### config.mk
export PLATFORM = asap7
export DESIGN_NAME = writeback_stage_flat
export DESIGN_NICKNAME = d
export VERILOG_FILES = /design/src/rtl/writeback_stage_if.sv /design/src/rtl/writeback_stage.sv /design/src/flat_wrapper.sv
export SDC_FILE = /design/constraint.sdc
export NUM_CORES = 1
export LEC_CHECK = 0
export BUFFER_PORTS_ARGS = -buffer_cell BUFx2_ASAP7_75t_R
export CORE_ASPECT_RATIO = 1.75
export CORE_UTILIZATION = 48
export CORNER = WC
export CTS_CLUSTER_DIAMETER = 20
export CTS_CLUSTER_SIZE = 40
export DETAILED_ROUTE_END_ITERATION = 7
export GPL_TIMING_DRIVEN = 0
export PLACE_DENSITY_LB_ADDON = 0.2
export SYNTH_ARGS = -nofsm -noshare
export SYNTH_HDL_FRONTEND = slang
export SYNTH_SLANG_ARGS = --single-unit
### constraint.sdc
# times in ps, capacitances in fF
create_clock -name clock -period 718 [get_ports clock]
set_input_delay 143.6 -clock clock [delete_from_list [all_inputs] [get_ports clock]]
set_output_delay 143.6 -clock clock [all_outputs]
set_load 1 [all_outputs]
### src/rtl/writeback_stage_if.sv
// Memory-stage to writeback-stage bundle: captured instruction fields in,
// register-file write / forward port, misalignment flag and retire count out.
interface writeback_stage_if #(parameter int INSTRET_W = 64);
   logic                 stall;
   logic                 flush;
   logic                 in_valid;
   logic                 in_reg_write;
   logic [4:0]           in_addr_rd;
   logic [1:0]           in_wb_sel;
   logic [2:0]           in_funct3;
   logic [31:0]          in_alu_result;
   logic [31:0]          in_mem_rdata;
   logic [31:0]          in_pc;

   logic                 write_enable;
   logic [4:0]           addr_rd;
   logic [31:0]          data_rd;
   logic                 fwd_valid;
   logic [4:0]           fwd_addr;
   logic [31:0]          fwd_data;
   logic                 misalign_err;
   logic [INSTRET_W-1:0] instret;

   modport master (
      output stall, flush, in_valid, in_reg_write, in_addr_rd, in_wb_sel,
             in_funct3, in_alu_result, in_mem_rdata, in_pc,
      input  write_enable, addr_rd, data_rd, fwd_valid, fwd_addr, fwd_data,
             misalign_err, instret
   );

   modport slave (
      input  stall, flush, in_valid, in_reg_write, in_addr_rd, in_wb_sel,
             in_funct3, in_alu_result, in_mem_rdata, in_pc,
      output write_enable, addr_rd, data_rd, fwd_valid, fwd_addr, fwd_data,
             misalign_err, instret
   );
endinterface

### src/rtl/writeback_stage.sv
// MEM/WB pipeline register with load alignment/extension, result select,
// register-file write and forward ports, and the retired-instruction counter.
module writeback_stage #(
   parameter int INSTRET_W = 64
) (
   input  logic               clock,
   input  logic               reset_n,
   writeback_stage_if.slave   wb
);

   logic                 valid_q, valid_d;
   logic                 reg_write_q, reg_write_d;
   logic [4:0]           addr_rd_q, addr_rd_d;
   logic [1:0]           wb_sel_q, wb_sel_d;
   logic [2:0]           funct3_q, funct3_d;
   logic [31:0]          alu_result_q, alu_result_d;
   logic [31:0]          mem_rdata_q, mem_rdata_d;
   logic [31:0]          pc_q, pc_d;
   logic [INSTRET_W-1:0] instret_q, instret_d;

   logic [1:0]           off;
   logic [31:0]          shifted;
   logic [7:0]           byte_w;
   logic [15:0]          half_w;
   logic [31:0]          load_w;
   logic                 is_half;
   logic                 is_word;
   logic                 misalign;
   logic [31:0]          result;
   logic                 we;

   always_ff @(posedge clock or negedge reset_n) begin
      if (!reset_n) begin
         valid_q      <= 1'b0;
         reg_write_q  <= 1'b0;
         addr_rd_q    <= '0;
         wb_sel_q     <= '0;
         funct3_q     <= '0;
         alu_result_q <= '0;
         mem_rdata_q  <= '0;
         pc_q         <= '0;
         instret_q    <= '0;
      end else begin
         valid_q      <= valid_d;
         reg_write_q  <= reg_write_d;
         addr_rd_q    <= addr_rd_d;
         wb_sel_q     <= wb_sel_d;
         funct3_q     <= funct3_d;
         alu_result_q <= alu_result_d;
         mem_rdata_q  <= mem_rdata_d;
         pc_q         <= pc_d;
         instret_q    <= instret_d;
      end
   end

   // The departing instruction retires whenever it leaves unstalled, even on a flush.
   always_comb begin
      valid_d      = valid_q;
      reg_write_d  = reg_write_q;
      addr_rd_d    = addr_rd_q;
      wb_sel_d     = wb_sel_q;
      funct3_d     = funct3_q;
      alu_result_d = alu_result_q;
      mem_rdata_d  = mem_rdata_q;
      pc_d         = pc_q;
      instret_d    = instret_q + {{(INSTRET_W-1){1'b0}}, (valid_q & ~wb.stall)};
      if (wb.flush) begin
         valid_d = 1'b0;
      end else if (!wb.stall) begin
         valid_d      = wb.in_valid;
         reg_write_d  = wb.in_reg_write;
         addr_rd_d    = wb.in_addr_rd;
         wb_sel_d     = wb.in_wb_sel;
         funct3_d     = wb.in_funct3;
         alu_result_d = wb.in_alu_result;
         mem_rdata_d  = wb.in_mem_rdata;
         pc_d         = wb.in_pc;
      end
   end

   always_comb begin
      off     = alu_result_q[1:0];
      shifted = mem_rdata_q >> {off, 3'b000};
      byte_w  = shifted[7:0];
      half_w  = off[1] ? mem_rdata_q[31:16] : mem_rdata_q[15:0];
      is_half = (funct3_q[1:0] == 2'b01);
      is_word = funct3_q[1];
      case (funct3_q)
         3'b000:  load_w = {{24{byte_w[7]}}, byte_w};
         3'b100:  load_w = {24'd0, byte_w};
         3'b001:  load_w = {{16{half_w[15]}}, half_w};
         3'b101:  load_w = {16'd0, half_w};
         default: load_w = mem_rdata_q;
      endcase
      misalign = valid_q & (wb_sel_q == 2'b01) &
                 ((is_half & off[0]) | (is_word & (off != 2'b00)));
      case (wb_sel_q)
         2'b01:   result = load_w;
         2'b10:   result = pc_q + 32'd4;
         default: result = alu_result_q;
      endcase
      we = valid_q & reg_write_q & (addr_rd_q != 5'd0) & ~misalign;
   end

   // Bubbles present all-zero outputs so idle cycles look identical to reset.
   assign wb.write_enable = we;
   assign wb.addr_rd      = valid_q ? addr_rd_q : 5'd0;
   assign wb.data_rd      = valid_q ? result : 32'd0;
   assign wb.fwd_valid    = we;
   assign wb.fwd_addr     = valid_q ? addr_rd_q : 5'd0;
   assign wb.fwd_data     = valid_q ? result : 32'd0;
   assign wb.misalign_err = misalign;
   assign wb.instret      = instret_q;

endmodule

### src/flat_wrapper.sv
// flat-port wrapper written by rule: the top's interface ports become plain ports
module writeback_stage_flat 
#(
   parameter int INSTRET_W = 64
)
  (clock, reset_n, wb_stall, wb_flush, wb_in_valid, wb_in_reg_write, wb_in_addr_rd, wb_in_wb_sel, wb_in_funct3, wb_in_alu_result, wb_in_mem_rdata, wb_in_pc, wb_write_enable, wb_addr_rd, wb_data_rd, wb_fwd_valid, wb_fwd_addr, wb_fwd_data, wb_misalign_err, wb_instret);
  writeback_stage_if #(.INSTRET_W(INSTRET_W)) wb_i ();
  input  logic clock;
  input  logic reset_n;
  input wire logic [$bits(wb_i.stall)-1:0] wb_stall;
  input wire logic [$bits(wb_i.flush)-1:0] wb_flush;
  input wire logic [$bits(wb_i.in_valid)-1:0] wb_in_valid;
  input wire logic [$bits(wb_i.in_reg_write)-1:0] wb_in_reg_write;
  input wire logic [$bits(wb_i.in_addr_rd)-1:0] wb_in_addr_rd;
  input wire logic [$bits(wb_i.in_wb_sel)-1:0] wb_in_wb_sel;
  input wire logic [$bits(wb_i.in_funct3)-1:0] wb_in_funct3;
  input wire logic [$bits(wb_i.in_alu_result)-1:0] wb_in_alu_result;
  input wire logic [$bits(wb_i.in_mem_rdata)-1:0] wb_in_mem_rdata;
  input wire logic [$bits(wb_i.in_pc)-1:0] wb_in_pc;
  output wire logic [$bits(wb_i.write_enable)-1:0] wb_write_enable;
  output wire logic [$bits(wb_i.addr_rd)-1:0] wb_addr_rd;
  output wire logic [$bits(wb_i.data_rd)-1:0] wb_data_rd;
  output wire logic [$bits(wb_i.fwd_valid)-1:0] wb_fwd_valid;
  output wire logic [$bits(wb_i.fwd_addr)-1:0] wb_fwd_addr;
  output wire logic [$bits(wb_i.fwd_data)-1:0] wb_fwd_data;
  output wire logic [$bits(wb_i.misalign_err)-1:0] wb_misalign_err;
  output wire logic [$bits(wb_i.instret)-1:0] wb_instret;
  assign wb_i.stall = wb_stall;
  assign wb_i.flush = wb_flush;
  assign wb_i.in_valid = wb_in_valid;
  assign wb_i.in_reg_write = wb_in_reg_write;
  assign wb_i.in_addr_rd = wb_in_addr_rd;
  assign wb_i.in_wb_sel = wb_in_wb_sel;
  assign wb_i.in_funct3 = wb_in_funct3;
  assign wb_i.in_alu_result = wb_in_alu_result;
  assign wb_i.in_mem_rdata = wb_in_mem_rdata;
  assign wb_i.in_pc = wb_in_pc;
  assign wb_write_enable = wb_i.write_enable;
  assign wb_addr_rd = wb_i.addr_rd;
  assign wb_data_rd = wb_i.data_rd;
  assign wb_fwd_valid = wb_i.fwd_valid;
  assign wb_fwd_addr = wb_i.fwd_addr;
  assign wb_fwd_data = wb_i.fwd_data;
  assign wb_misalign_err = wb_i.misalign_err;
  assign wb_instret = wb_i.instret;
  writeback_stage #(.INSTRET_W(INSTRET_W)) u_core (.clock(clock), .reset_n(reset_n), .wb(wb_i));
endmodule
==> out/metrics.sh, run 1 <==
OUTCOME='finished, violations left'
VIOLATED_CHECKS='negative setup slack'
CTS-ROOT-TO-SINK-BUFFERS=2
POSTSYNTHAREAPERCELL_SQ_UM=0.140
CRITICAL_PATH_REQUIRED_PS=574
DESIGN.CORE.AREA_SQ_UM=301
YOSYS.CELL_TYPES.COUNT=34
CPMOSTUSEDCELL='BUFx2_ASAP7_75t_R'
DRC=0
GRT_START_MAX_NET_PINS=47
TIMING.FINAL.CRIT_PERIOD_PS=784
RSZ_0062_RAISED_AFTER_GLOBAL_ROUTING='true'
YOSYSSEQAREASHARE=0.446
DRTPASS1ITERATIONS=4
MULTIINPUTGATEAREA_SQ_UM=69.5
DRT-VIAS-PER-INSTANCE=6.82
SEQCELLAREA_SQ_UM=65.2
CTSROOTBUFFERMASTER='BUFx8_ASAP7_75t_R'
MAX-CAP-VIOLATIONS=0
CP_MAX_FANOUT=6
MAX_CLOCK_FREQ_GHz=1.28
WL_PER_CELL_UM=2.32
WORSTPATHARRIVAL_PS=640
FLOORPLAN.ROWS=85
START_KIND='flip-flop'
FINALSETUPVIOLATIONS=43
WORST_SLEW_PIN_SLEW_PS=117
CTS_BUFFERS=17
SYNTH.FF_LATCH_COUNT=172
MAPPEDNETLISTAREA_SQ_UM=146
CLK-INSERTION-DELAY-LATE_PS=120
COUNT_OF_HOLD_BUFFERS_INSERTED_BY_POST_CTS_REPAIR=0
CRITICAL-PATH-SLOWEST-CELL='DFFASRHQNx1_ASAP7_75t_R'
TOP_CELL_TYPE_S_SHARE_OF_SYNTHESIZED_AREA=0.446
SYNTHTOLAYOUTAREAGROWTH_PCT=33.0
VDD_IR_DROP_MAX_mV=1.71
CTS_TREE='built'
FINALWEIGHTEDCONGESTION=0.640
DIE-WIDTH_UM=15.2
CTS.SINK_COUNT=172
DIE_AREA_SQ_UM=381
POSTROUTEANTENNANETS=0
SYNTH.TOP_CELLS.BY_AREA='DFFASRHQNx1_ASAP7_75t_R 45%, AO21x1_ASAP7_75t_R 7.8%, NOR2x1_ASAP7_75t_R 6.2%'
FIRST_GLOBAL_VIAS=11100
PLACE_WORST_SETUP_SLACK_PS=-38.3
FILLERINSTANCES=1654
CPPEAKSTAGEDELAY_PS=97
CTS.HTREE.LEVELS=4
POST-DP-HPWL_MM=3.14
DR_TOTAL_VIAS=11700
COUNT_OF_BOUNDARY_I_O_PINS=253
YOSYSTOPAREACELL='DFFASRHQNx1_ASAP7_75t_R'
P_LEAK_nW=2130
WORSTSETUPPATHDEPTH=10
FINAL_NET_COUNT=1648
CRITPATHTOPFAMILY='simple AND/OR/NAND/NOR gates'
ROUTE.FINAL.WIRE_LENGTH_MM=4.00
AGGREGATE_GLOBAL_ROUTING_OVERFLOW=0
CRITICAL_PATH_BUF_INV_COUNT=4
IO_BUFFER_COUNT=251
SLEW_HEADROOM=0.635
CP_CELL_SEQUENCE='OR4x1 -> OR4x2 -> OR4x1 -> BUFx6f -> BUFx2 -> OA21x2 -> OAI21x1 -> NAND3x1 -> BUFx2 -> BUFx2'
DIE_HEIGHT_UM=25.1
GRT_FIRST_PASS_WIRELENGTH_MM=5.93
COMMONEST_NON_FILL_NON_TAP_CELLS_IN_THE_LAYOUT='302 x BUFx2_ASAP7_75t_R, 172 x DFFASRHQNx1_ASAP7_75t_R, 172 x TIEHIx1_ASAP7_75t_R, 129 x AO21x1_ASAP7_75t_R, 108 x INVx1_ASAP7_75t_R'
WORSTHOLDPATHTYPE='input port to asynchronous set/reset pin'
PERIOD_SHARE=1.09
PWR_DENSITY_CELL_nW_PER_UM2=3450
FINAL-MAX-SLEW-VIOLATION-COUNT=0
YOSYS_WARNINGS=1
FIN_SETUP_TNS_PS=-1602
LAYOUT-DRIVE-GT1-SHARE=0.411
FINAL.SETUP_SKEW_PS=11.0
FINAL.SETUP.WORST_SLACK_PS=-65.8
END_OF_FLOW_CORE_UTILIZATION=0.646
CRITICAL_PATH.ENDPOINT_TYPE='output port'
POSTSYNTHCELLCOUNT=1044
CRITICAL_PATH_CLASS='flip-flop to output port'
GRTUSAGETOTAL=0.125
START_UTIL=0.486
DETAIL_ROUTE.ITER0.VIOLATIONS=334
HOLD_VIOL_FINAL=0
FINAL_COMMON_CELL='BUFx2_ASAP7_75t_R'
CELL_COUNT_OF_THE_WORST_REG_TO_REG_PATH=8
CLOCK_TRANSITION_TIME_AT_THE_FLIP_FLOP_CLOCK_PINS_OF_THE_WORST_SETUP_AND_HOLD_PATHS_PS=21
ANTENNA_CELLS=0
[metal layers]
| metal | share of wire | up-vias | global-route usage | wire length [um] |
|---|---|---|---|---|
| M4 | 0.12 | 155 | 0.0559 | 495 |
| M3 | 0.54 | 862 | 0.281 | 2170 |
| M5 | 0.047 | 4 | 0.0464 | 187 |
| M6 | 0 | 2 | 0 | 0 |
| M7 | 0.0018 | - | 0.00189 | 7 |
| M2 | 0.28 | 6387 | 0.224 | 1140 |
| M1 | - | 4314 | - | - |
[where the power goes]
group	internal (mW)	switching, mW	leakage (nW)
logic	0.0978	0.0866	1570
clock network	0.140	0.107	147
registers	0.210	0.0269	411
[cell type report]
type                            count  share of cell area
Tap cell                          170              0.0255
Tie cell                          172              0.0387
Clock buffer                       18              0.0283
Inverter                          108              0.0243
Timing Repair Buffer              315               0.140
Sequential cell                   172               0.335
Buffer                             85              0.0372
Clock inverter                     14              0.0141
Multi-Input combinational cell    665               0.357
[per-stage QoR]
stage	area (sq um)	hold slack (ps)	std cells	total power, mW
global placement	177	88.7	1636	0.406
CTS	192	31.2	1697	0.665
finish	195	23.2	1719	0.671
detailed placement	178	90.6	1639	0.409
floorplan	154	85.2	1215	0.357
global route	195	21.6	1719	0.689
[logic make-up (layout without fill, tap and decap cells)]
group | after synthesis | after routing | share of synthesized area
buf+inv | 206 | 540 | 0.0823
simple gates | 331 | 331 | 0.209
flops | 172 | 172 | 0.446
compound gates | 288 | 288 | 0.212
other cells | 1 | 172 | 0.000299
xor+xnor | 46 | 46 | 0.0507
[sequential cells by signal (all words and copies together), names as in the netlist]
register / count
u_core.funct3_q: 3
u_core.alu_result_q: 32
u_core.addr_rd_q: 5
u_core.wb.instret: 64
u_core.mem_rdata_q: 32
u_core.valid_q: 1
u_core.reg_write_q: 1
u_core.pc_q: 32
u_core.wb_sel_q: 2
[Yosys cell counts, drive strengths merged]
library cell / count
NOR2: 103
AND2: 53
AOI22: 1
AND4: 1
XNOR2: 44
OA222: 1
BUF: 98
OR5: 9
AOI21: 22
AOI211: 1
OR2: 19
OR4: 31
AO21: 130
OAI22: 10
OAI21: 15
OA21: 50
NOR3: 2
NAND2: 29
NAND3: 10
AO221: 26
AND5: 1
AND3: 7
INV: 108
OR3: 66
AO222: 2
TIEHI: 1
OA211: 11
DFFASRHQN: 172
OA22: 18
AOI221: 1
XOR2: 2
[path summary, 6_finish.rpt]
kind	end	startpoint	slack (ps)
setup / recovery	wb_fwd_data[24]	u_core.pc_q[12]	-66
hold / removal	u_core.alu_result_q[27]	reset_n	23
setup reg to reg	u_core.wb.instret[61]	u_core.wb.instret[0]	136
hold reg to reg	u_core.wb.instret[53]	u_core.wb.instret[53]	89
max in group asynchronous	u_core.wb.instret[5]	reset_n	499
min in group clock	u_core.valid_q	wb_flush	49
[timing repair]
action / in CTS / in global routing
resized for setup: 111 / 30
setup endpoints to repair: 60 / 51
cloned: 0 / 0
setup buffers: 37 / 25
pin swaps: 43 / 27
Power figures use the tool's default switching activity.
==> run 2: changes to the inputs <==
==> constraint.sdc (replaced) <==
# times in ps, capacitances in fF
create_clock -name clock -period 718 [get_ports clock]
set_input_delay 143.6 -clock clock [delete_from_list [all_inputs] [get_ports clock]]
set_output_delay 143.6 -clock clock [all_outputs]
set_load 2 [all_outputs]
==> run 2 against run 1 <==
The run still ends with negative setup slack unresolved. Critical path depth down 1. Utilization up 0.27 points. Hold slack worse by 0.31 ps. Fmax down 0.77%. Clock skew down 0.075 ps. Sequential cell count unchanged. Sequential share of layout area down 0.14 points. Cell area up 0.41%. Clock power about the same. Worst setup slack worse by 6.1 ps. Via count about the same. First-iteration DRC count down 6.9%. Largest cell class unchanged. Largest power group unchanged.
==> out/metrics.sh, run 2 (same netlist as run 1, synthesis figures left out) <==
OUTCOME='finished, violations left'  # unchanged
VIOLATED_CHECKS='negative setup slack'  # unchanged
DP.CELLS=1639  # unchanged
DIE-WIDTH_UM=15.2  # unchanged
CTS.SINK_COUNT=172  # unchanged
CRITICAL_PATH.ENDPOINT_TYPE='output port'  # unchanged
ROUTE.FINAL.WIRE_LENGTH_MM=3.98  # was 4.00 mm
DRTPASS1ITERATIONS=4  # unchanged
CTS_TREE='built'  # unchanged
MAX_CLOCK_FREQ_GHz=1.27  # was 1.28 GHz
COUNT_OF_BOUNDARY_I_O_PINS=253  # unchanged
CRITICAL_R2R_LAUNCH='u_core.valid_q'  # was u_core.wb.instret[0]
CTS_BUFFERS=17  # unchanged
GRTUSAGETOTAL=0.125  # about the same
FLOORPLAN.ROWS=85  # unchanged
CELL_COUNT_OF_THE_WORST_REG_TO_REG_PATH=9  # was 8
RSZ_0062_RAISED_AFTER_GLOBAL_ROUTING='true'  # unchanged
END_OF_FLOW_CORE_UTILIZATION=0.649  # was 0.646
GRT_FIRST_PASS_WIRELENGTH_MM=5.93  # about the same
CP_CELL_SEQUENCE='OR4x1 -> OR4x2 -> OR4x1 -> BUFx6f -> OA21x2 -> OR3x1 -> NAND3x1 -> BUFx3 -> BUFx6f'  # was OR4x1 -> OR4x2 -> OR4x1 -> BUFx6f -> BUFx2 -> OA21x2 -> OAI21x1 -> NAND3x1 -> BUFx2 -> BUFx2
DRT-VIAS-PER-INSTANCE=6.81  # was 6.82
SLEW_HEADROOM=0.637  # was 0.635
VDD_IR_DROP_MAX_mV=1.72  # was 1.71 mV
ROUTED_M2_LENGTH_MM=1.14  # about the same
CLK-INSERTION-DELAY-LATE_PS=120  # about the same
WORSTSETUPPATHDEPTH=9  # was 10
R2R-END='u_core.wb.instret[61]'  # unchanged
FINAL-INSTANCE-COUNT-EXCL-FILL=1723  # was 1719
CP_MAX_FANOUT=6  # unchanged
PERIOD_SHARE=1.10  # was 1.09
WORST_SLEW_PIN_SLEW_PS=116  # was 117 ps
TIMING.FINAL.CRIT_PERIOD_PS=790  # was 784 ps
MAX-CAP-VIOLATIONS=0  # unchanged
CRITPATHTOPFAMILY='simple AND/OR/NAND/NOR gates'  # unchanged
DESIGN.CORE.AREA_SQ_UM=301  # unchanged
CRITICAL-PATH-SLOWEST-CELL='DFFASRHQNx1_ASAP7_75t_R'  # unchanged
WL_PER_CELL_UM=2.31  # was 2.32 um
ANTENNA_CELLS=0  # unchanged
DIE_AREA_SQ_UM=381  # unchanged
SYNTHTOLAYOUTAREAGROWTH_PCT=33.6  # was 33.0%
AGGREGATE_GLOBAL_ROUTING_OVERFLOW=0  # unchanged
FINALSETUPVIOLATIONS=47  # was 43
FINALWEIGHTEDCONGESTION=0.640  # unchanged
START_KIND='flip-flop'  # unchanged
FINAL_NET_COUNT=1652  # was 1648
FINAL_COMMON_CELL='BUFx2_ASAP7_75t_R'  # unchanged
HOLD_VIOL_FINAL=0  # unchanged
P_LEAK_nW=2170  # was 2130 nW
M4_WIRELENGTH_UM=486  # was 495 um
PWR_DENSITY_CELL_nW_PER_UM2=3460  # was 3450 nW/um^2
ROUTE.M3.WL_MM=2.15  # was 2.17 mm
CTS.HTREE.LEVELS=4  # unchanged
CRITICAL_PATH_REQUIRED_PS=574  # about the same
GRT_START_MAX_NET_PINS=47  # unchanged
WORSTPATHARRIVAL_PS=646  # was 640 ps
CTS-ROOT-TO-SINK-BUFFERS=2  # unchanged
IO_BUFFER_COUNT=251  # unchanged
DETAIL_ROUTE.ITER0.VIOLATIONS=311  # was 334
FINAL.SETUP_SKEW_PS=10.9  # was 11.0 ps
CRITICAL_PATH_CLASS='flip-flop to output port'  # unchanged
COMMONEST_NON_FILL_NON_TAP_CELLS_IN_THE_LAYOUT='292 x BUFx2_ASAP7_75t_R, 172 x DFFASRHQNx1_ASAP7_75t_R, 172 x TIEHIx1_ASAP7_75t_R, 129 x AO21x1_ASAP7_75t_R, 107 x INVx1_ASAP7_75t_R'  # was 302 x BUFx2_ASAP7_75t_R, 172 x DFFASRHQNx1_ASAP7_75t_R, 172 x TIEHIx1_ASAP7_75t_R, 129 x AO21x1_ASAP7_75t_R, 108 x INVx1_ASAP7_75t_R
POSTROUTEANTENNANETS=0  # unchanged
CLOCK_TRANSITION_TIME_AT_THE_FLIP_FLOP_CLOCK_PINS_OF_THE_WORST_SETUP_AND_HOLD_PATHS_PS=22  # was 21 ps
DIE_HEIGHT_UM=25.1  # unchanged
START_UTIL=0.486  # unchanged
DRC=0  # unchanged
FILLERINSTANCES=1645  # was 1654
POST-DP-HPWL_MM=3.14  # unchanged
FINAL-MAX-SLEW-VIOLATION-COUNT=0  # unchanged
SLACK_OF_THE_WORST_REG_TO_REG_PATH_PS=133  # was 136 ps
LAYOUT-DRIVE-GT1-SHARE=0.413  # was 0.411
DR_TOTAL_VIAS=11700  # about the same
CRITICAL_PATH_BUF_INV_COUNT=3  # was 4
FIRST_GLOBAL_VIAS=11100  # about the same
CPPEAKSTAGEDELAY_PS=98  # was 97 ps
FINAL.SETUP.WORST_SLACK_PS=-71.9  # was -65.8 ps
WORSTHOLDPATHTYPE='input port to asynchronous set/reset pin'  # unchanged
PLACE_WORST_SETUP_SLACK_PS=-42.0  # was -38.3 ps
LARGEST_REGISTER_FF_COUNT=64  # unchanged
CTSROOTBUFFERMASTER='BUFx8_ASAP7_75t_R'  # unchanged
==> run 2: cell types whose count changed in the layout (fill, tap and decap cells not counted), sizes merged <==
| cell | before | now |
|---|---|---|
| BUF | 418 | 422 |
==> run 2: worst register-to-register path: cells and delay by family (launching register included) <==
kind / cells / stage delay [ps]
flip-flops: 1 / 84
AO/OA/AOI/OAI: 1 / 19
buffers and inverters: 3 / 122
AND/OR/NAND/NOR: 5 / 327
==> run 2: final cells by class <==
class                   count  area [sq um]  area share
plain buffers              88          7.58      0.0388
clock buffers              18          5.51      0.0282
clock inverters            14          2.74      0.0140
inverters                 108          4.74      0.0243
multi-input cells         665          69.5       0.356
flip-flops and latches    172          65.2       0.334
well taps                 170          4.96      0.0254
tie cells                 172          7.52      0.0385
repair buffers            316          27.7       0.142
==> run 2: worst max path at each step <==
stage          slack, ps             from               to
5_1_grt              -87  u_core.pc_q[10]  wb_fwd_data[23]
4_1_cts              -68   u_core.pc_q[9]  wb_fwd_data[29]
3_5_place_dp         -42   u_core.pc_q[2]  wb_fwd_data[23]
2_1_floorplan          9   u_core.pc_q[2]  wb_fwd_data[23]
6_report             -72  u_core.pc_q[12]  wb_fwd_data[23]
3_3_place_gp         -36   u_core.pc_q[2]  wb_fwd_data[23]
==> run 2: per-stage QoR <==
stage	hold slack, ps	total power [mW]	area (sq um)	TNS [ps]
after floorplan	85.2	0.363	154	0
after global placement	88.7	0.412	177	-157
after detailed placement	90.6	0.415	178	-210
after CTS	31.2	0.671	192	-1741
after global routing	21.6	0.696	195	-2377
final	22.9	0.677	195	-1685
==> run 2: what timing repair did <==
action / 4_1_cts / 5_1_grt
endpoints found under the setup margin: 60 / 52
hold buffers: 0 / 0
cloned: 0 / 0
pin swaps: 42 / 42
setup buffers: 35 / 28
resized for setup: 129 / 32
==> run 2: power by group <==
group          leakage [nW]  internal, mW  total [mW]  switching [mW]
combinational          1610        0.0988       0.193          0.0921
clock                   147         0.140       0.246           0.106
sequential              411         0.210       0.238          0.0271
==> run 2: layer usage <==
layer / track usage / share of wire / vias to the layer above
M1: - / - / 4323
M2: 0.223 / 0.29 / 6401
M3: 0.281 / 0.54 / 835
M4: 0.0559 / 0.12 / 166
M5: 0.0465 / 0.049 / 4
M6: 0 / 0 / 2
M7: 0.00189 / 0.0018 / -
==> run 3: changes to the inputs <==
--- a/config.mk
+++ b/config.mk
@@ -14,6 +14,7 @@
 export DETAILED_ROUTE_END_ITERATION = 7
 export GPL_TIMING_DRIVEN = 0
 export PLACE_DENSITY_LB_ADDON = 0.2
+export SLEW_MARGIN = 20
 export SYNTH_ARGS = -nofsm -noshare
 export SYNTH_HDL_FRONTEND = slang
 export SYNTH_SLANG_ARGS = --single-unit
==> constraint.sdc (replaced) <==
# times in ps, capacitances in fF
create_clock -name clock -period 660 [get_ports clock]
set_input_delay 132 -clock clock [delete_from_list [all_inputs] [get_ports clock]]
set_output_delay 132 -clock clock [all_outputs]
set_load 2 [all_outputs]
==> run 3 against run 2 <==
The run still ends with negative setup slack unresolved. Clock skew is 1.3 ps lower. Count of clock-buffer cells in the layout unchanged. Worst setup slack worse by 42 ps. Combinational power increased by 9%. Critical path depth is the same. Critical path type unchanged. Wire length decreased by 0.18%. Power increased by 8.8%. Largest cell class unchanged. Clock power increased by 8.9%. First-iteration DRC count down 8.4%. Non-clock buffer count is 10 lower. Hold slack worse by 4.7 ps.
==> out/metrics.sh, run 3 (same netlist as run 1, synthesis figures left out) <==
OUTCOME='finished, violations left'  # unchanged
VIOLATED_CHECKS='negative setup slack'  # unchanged
WHS_PS=18.1  # was 22.9 ps
PWR_DENSITY_CELL_nW_PER_UM2=3780  # was 3460 nW/um^2
AGGREGATE_GLOBAL_ROUTING_OVERFLOW=0  # unchanged
ANTENNA_CELLS=0  # unchanged
CRITPATHTOPFAMILY='simple AND/OR/NAND/NOR gates'  # unchanged
FINAL.SETUP.WORST_SLACK_PS=-114  # was -71.9 ps
DIE-WIDTH_UM=15.2  # unchanged
START_UTIL=0.486  # unchanged
WORSTPATHARRIVAL_PS=642  # was 646 ps
DRTPASS1ITERATIONS=4  # unchanged
GRT_FIRST_PASS_WIRELENGTH_MM=5.94  # was 5.93 mm
POST-DP-HPWL_MM=3.13  # was 3.14 mm
ROUTED_M2_LENGTH_MM=1.13  # was 1.14 mm
CTS-ROOT-TO-SINK-BUFFERS=2  # unchanged
GRTUSAGETOTAL=0.125  # about the same
DESIGN.CORE.AREA_SQ_UM=301  # unchanged
ROUTE.M3.WL_MM=2.20  # was 2.15 mm
CRITICAL_PATH_BUF_INV_COUNT=3  # unchanged
MAX-CAP-VIOLATIONS=0  # unchanged
COUNT_OF_BOUNDARY_I_O_PINS=253  # unchanged
WL_PER_CELL_UM=2.32  # was 2.31 um
END_OF_FLOW_CORE_UTILIZATION=0.647  # was 0.649
CPPEAKSTAGEDELAY_PS=96  # was 98 ps
DETAIL_ROUTE.ITER0.VIOLATIONS=285  # was 311
FLOORPLAN.ROWS=85  # unchanged
CP_MAX_FANOUT=8  # was 6
CRITICAL-PATH-SLOWEST-CELL='DFFASRHQNx1_ASAP7_75t_R'  # unchanged
CRITICAL_PATH_REQUIRED_PS=528  # was 574 ps
CTS.SINK_COUNT=172  # unchanged
RSZ_0062_RAISED_AFTER_GLOBAL_ROUTING='true'  # unchanged
FILLERINSTANCES=1640  # was 1645
CRITICAL_PATH_CLASS='flip-flop to output port'  # unchanged
SYNTHTOLAYOUTAREAGROWTH_PCT=33.1  # was 33.6%
M4_WIRELENGTH_UM=464  # was 486 um
CP_CELL_SEQUENCE='OR4x1 -> OR4x2 -> OR4x1 -> BUFx6f -> OA21x2 -> OR3x1 -> NAND3x1 -> BUFx3 -> BUFx6f'  # unchanged
DIE_HEIGHT_UM=25.1  # unchanged
TIMING.FINAL.CRIT_PERIOD_PS=774
DP.CELLS=1639  # unchanged
PERIOD_SHARE=1.17
CLK-INSERTION-DELAY-LATE_PS=116  # was 120 ps
CTS_TREE='built'  # unchanged
FINAL_NET_COUNT=1643  # was 1652
LARGEST_REGISTER_FF_COUNT=64  # unchanged
CTS_BUFFERS=17  # unchanged
COUNT_OF_HOLD_BUFFERS_INSERTED_BY_POST_CTS_REPAIR=0  # unchanged
GRT_START_MAX_NET_PINS=49  # was 47
ROUTE.FINAL.WIRE_LENGTH_MM=3.97  # was 3.98 mm
FINAL_COMMON_CELL='BUFx2_ASAP7_75t_R'  # unchanged
SLEW_HEADROOM=0.595  # was 0.637
CLOCK_TRANSITION_TIME_AT_THE_FLIP_FLOP_CLOCK_PINS_OF_THE_WORST_SETUP_AND_HOLD_PATHS_PS=22  # about the same
HOLD_VIOL_FINAL=0  # unchanged
START_KIND='flip-flop'  # unchanged
VDD_IR_DROP_MAX_mV=2.11  # was 1.72 mV
DIE_AREA_SQ_UM=381  # unchanged
CRITICAL_PATH.ENDPOINT_TYPE='output port'  # unchanged
DR_TOTAL_VIAS=11700  # about the same
FIRST_GLOBAL_VIAS=11100  # about the same
FINALWEIGHTEDCONGESTION=0.627  # was 0.640
DRC=0  # unchanged
FINAL-INSTANCE-COUNT-EXCL-FILL=1714  # was 1723
WORST_SLEW_PIN_SLEW_PS=130  # was 116 ps
FINAL-MAX-SLEW-VIOLATION-COUNT=0  # unchanged
CTS.HTREE.LEVELS=4  # unchanged
WORSTHOLDPATHTYPE='input port to asynchronous set/reset pin'  # unchanged
DRT-VIAS-PER-INSTANCE=6.80  # was 6.81
FINAL.SETUP_SKEW_PS=9.61  # was 10.9 ps
CTSROOTBUFFERMASTER='BUFx8_ASAP7_75t_R'  # unchanged
FIN_SETUP_TNS_PS=-4175  # was -1685 ps
P_LEAK_nW=2180  # was 2170 nW
POSTROUTEANTENNANETS=0  # unchanged
MAX_CLOCK_FREQ_GHz=1.29
FINALSETUPVIOLATIONS=64  # was 47
COMMONEST_NON_FILL_NON_TAP_CELLS_IN_THE_LAYOUT='268 x BUFx2_ASAP7_75t_R, 172 x DFFASRHQNx1_ASAP7_75t_R, 172 x TIEHIx1_ASAP7_75t_R, 129 x AO21x1_ASAP7_75t_R, 104 x INVx1_ASAP7_75t_R'  # was 292 x BUFx2_ASAP7_75t_R, 172 x DFFASRHQNx1_ASAP7_75t_R, 172 x TIEHIx1_ASAP7_75t_R, 129 x AO21x1_ASAP7_75t_R, 107 x INVx1_ASAP7_75t_R
LAYOUT-DRIVE-GT1-SHARE=0.411  # was 0.413
IO_BUFFER_COUNT=251  # unchanged
[run 3: cell types whose count changed in the layout (fill, tap and decap cells not counted), moves of 2 or more]
cell and change:
CKINVDCx6p67_ASAP7_75t_R +2, INVx1_ASAP7_75t_R -3, BUFx12f_ASAP7_75t_R -2, BUFx2_ASAP7_75t_R -24, INVx2_ASAP7_75t_R +2, BUFx6f_ASAP7_75t_R +7
BUFx3_ASAP7_75t_R +8, INVx6_ASAP7_75t_R +2, CKINVDCx5p33_ASAP7_75t_R -3
[run 3: path summary, 6_finish.rpt]
check	slack [ps]	depth (start not counted)	end	from
min in group clock	37	2	u_core.valid_q	wb_flush
worst min register to register	88	1	u_core.wb.instret[9]	u_core.wb.instret[9]
worst max-delay path	-114	9	wb_fwd_data[23]	u_core.pc_q[12]
max in group asynchronous	466	3	u_core.wb.instret[18]	reset_n
worst max register to register	71	9	u_core.wb.instret[61]	u_core.valid_q
worst min-delay path	18	1	u_core.pc_q[28]	reset_n
[run 3: where the power goes]
part	switching, mW	internal (mW)
clock network	0.116	0.152
registers	0.0295	0.229
logic	0.101	0.108
total	0.246	0.488
[run 3: cell type report]
cell class / instances / area, sq um / area share
Buffer: 92 / 8.03 / 0.0413
Clock buffer: 18 / 5.48 / 0.0282
Clock inverter: 14 / 2.43 / 0.0125
Inverter: 108 / 4.80 / 0.0246
Multi-Input combinational cell: 666 / 69.6 / 0.357
Sequential cell: 172 / 65.2 / 0.335
Tap cell: 170 / 4.96 / 0.0255
Tie cell: 172 / 7.52 / 0.0386
Timing Repair Buffer: 302 / 26.7 / 0.137
[run 3: layer usage]
layer	global-route usage	share of wire	up-vias
M3	0.287	0.55	813
M5	0.0438	0.045	4
M2	0.224	0.28	6363
M1	-	-	4306
M7	0	0	-
M6	0	0	2
M4	0.0511	0.12	165
[run 3: timing repair]
item | CTS | global route
cloned | 0 | 2
setup buffers | 37 | 13
setup endpoints to repair | 67 | 65
resized for setup | 150 | 29
pin swaps | 35 | 26
[run 3: stage by stage]
stage	power [mW]	instance area (sq um)	setup WS (ps)
2_1_floorplan	0.395	154	-4.10
3_3_place_gp	0.448	177	-44.8
3_5_place_dp	0.451	178	-46.0
4_1_cts	0.734	193	-117
5_1_grt	0.757	195	-130
6_report	0.736	195	-114
[run 3: worst register-to-register path, delay by kind of cell, from the launching register on]
kind | cells | stage delay (ps)
buffers and inverters | 3 | 123
and+or+nand+nor | 5 | 325
AOI/OAI and AO/OA | 1 | 21
DFF | 1 | 85
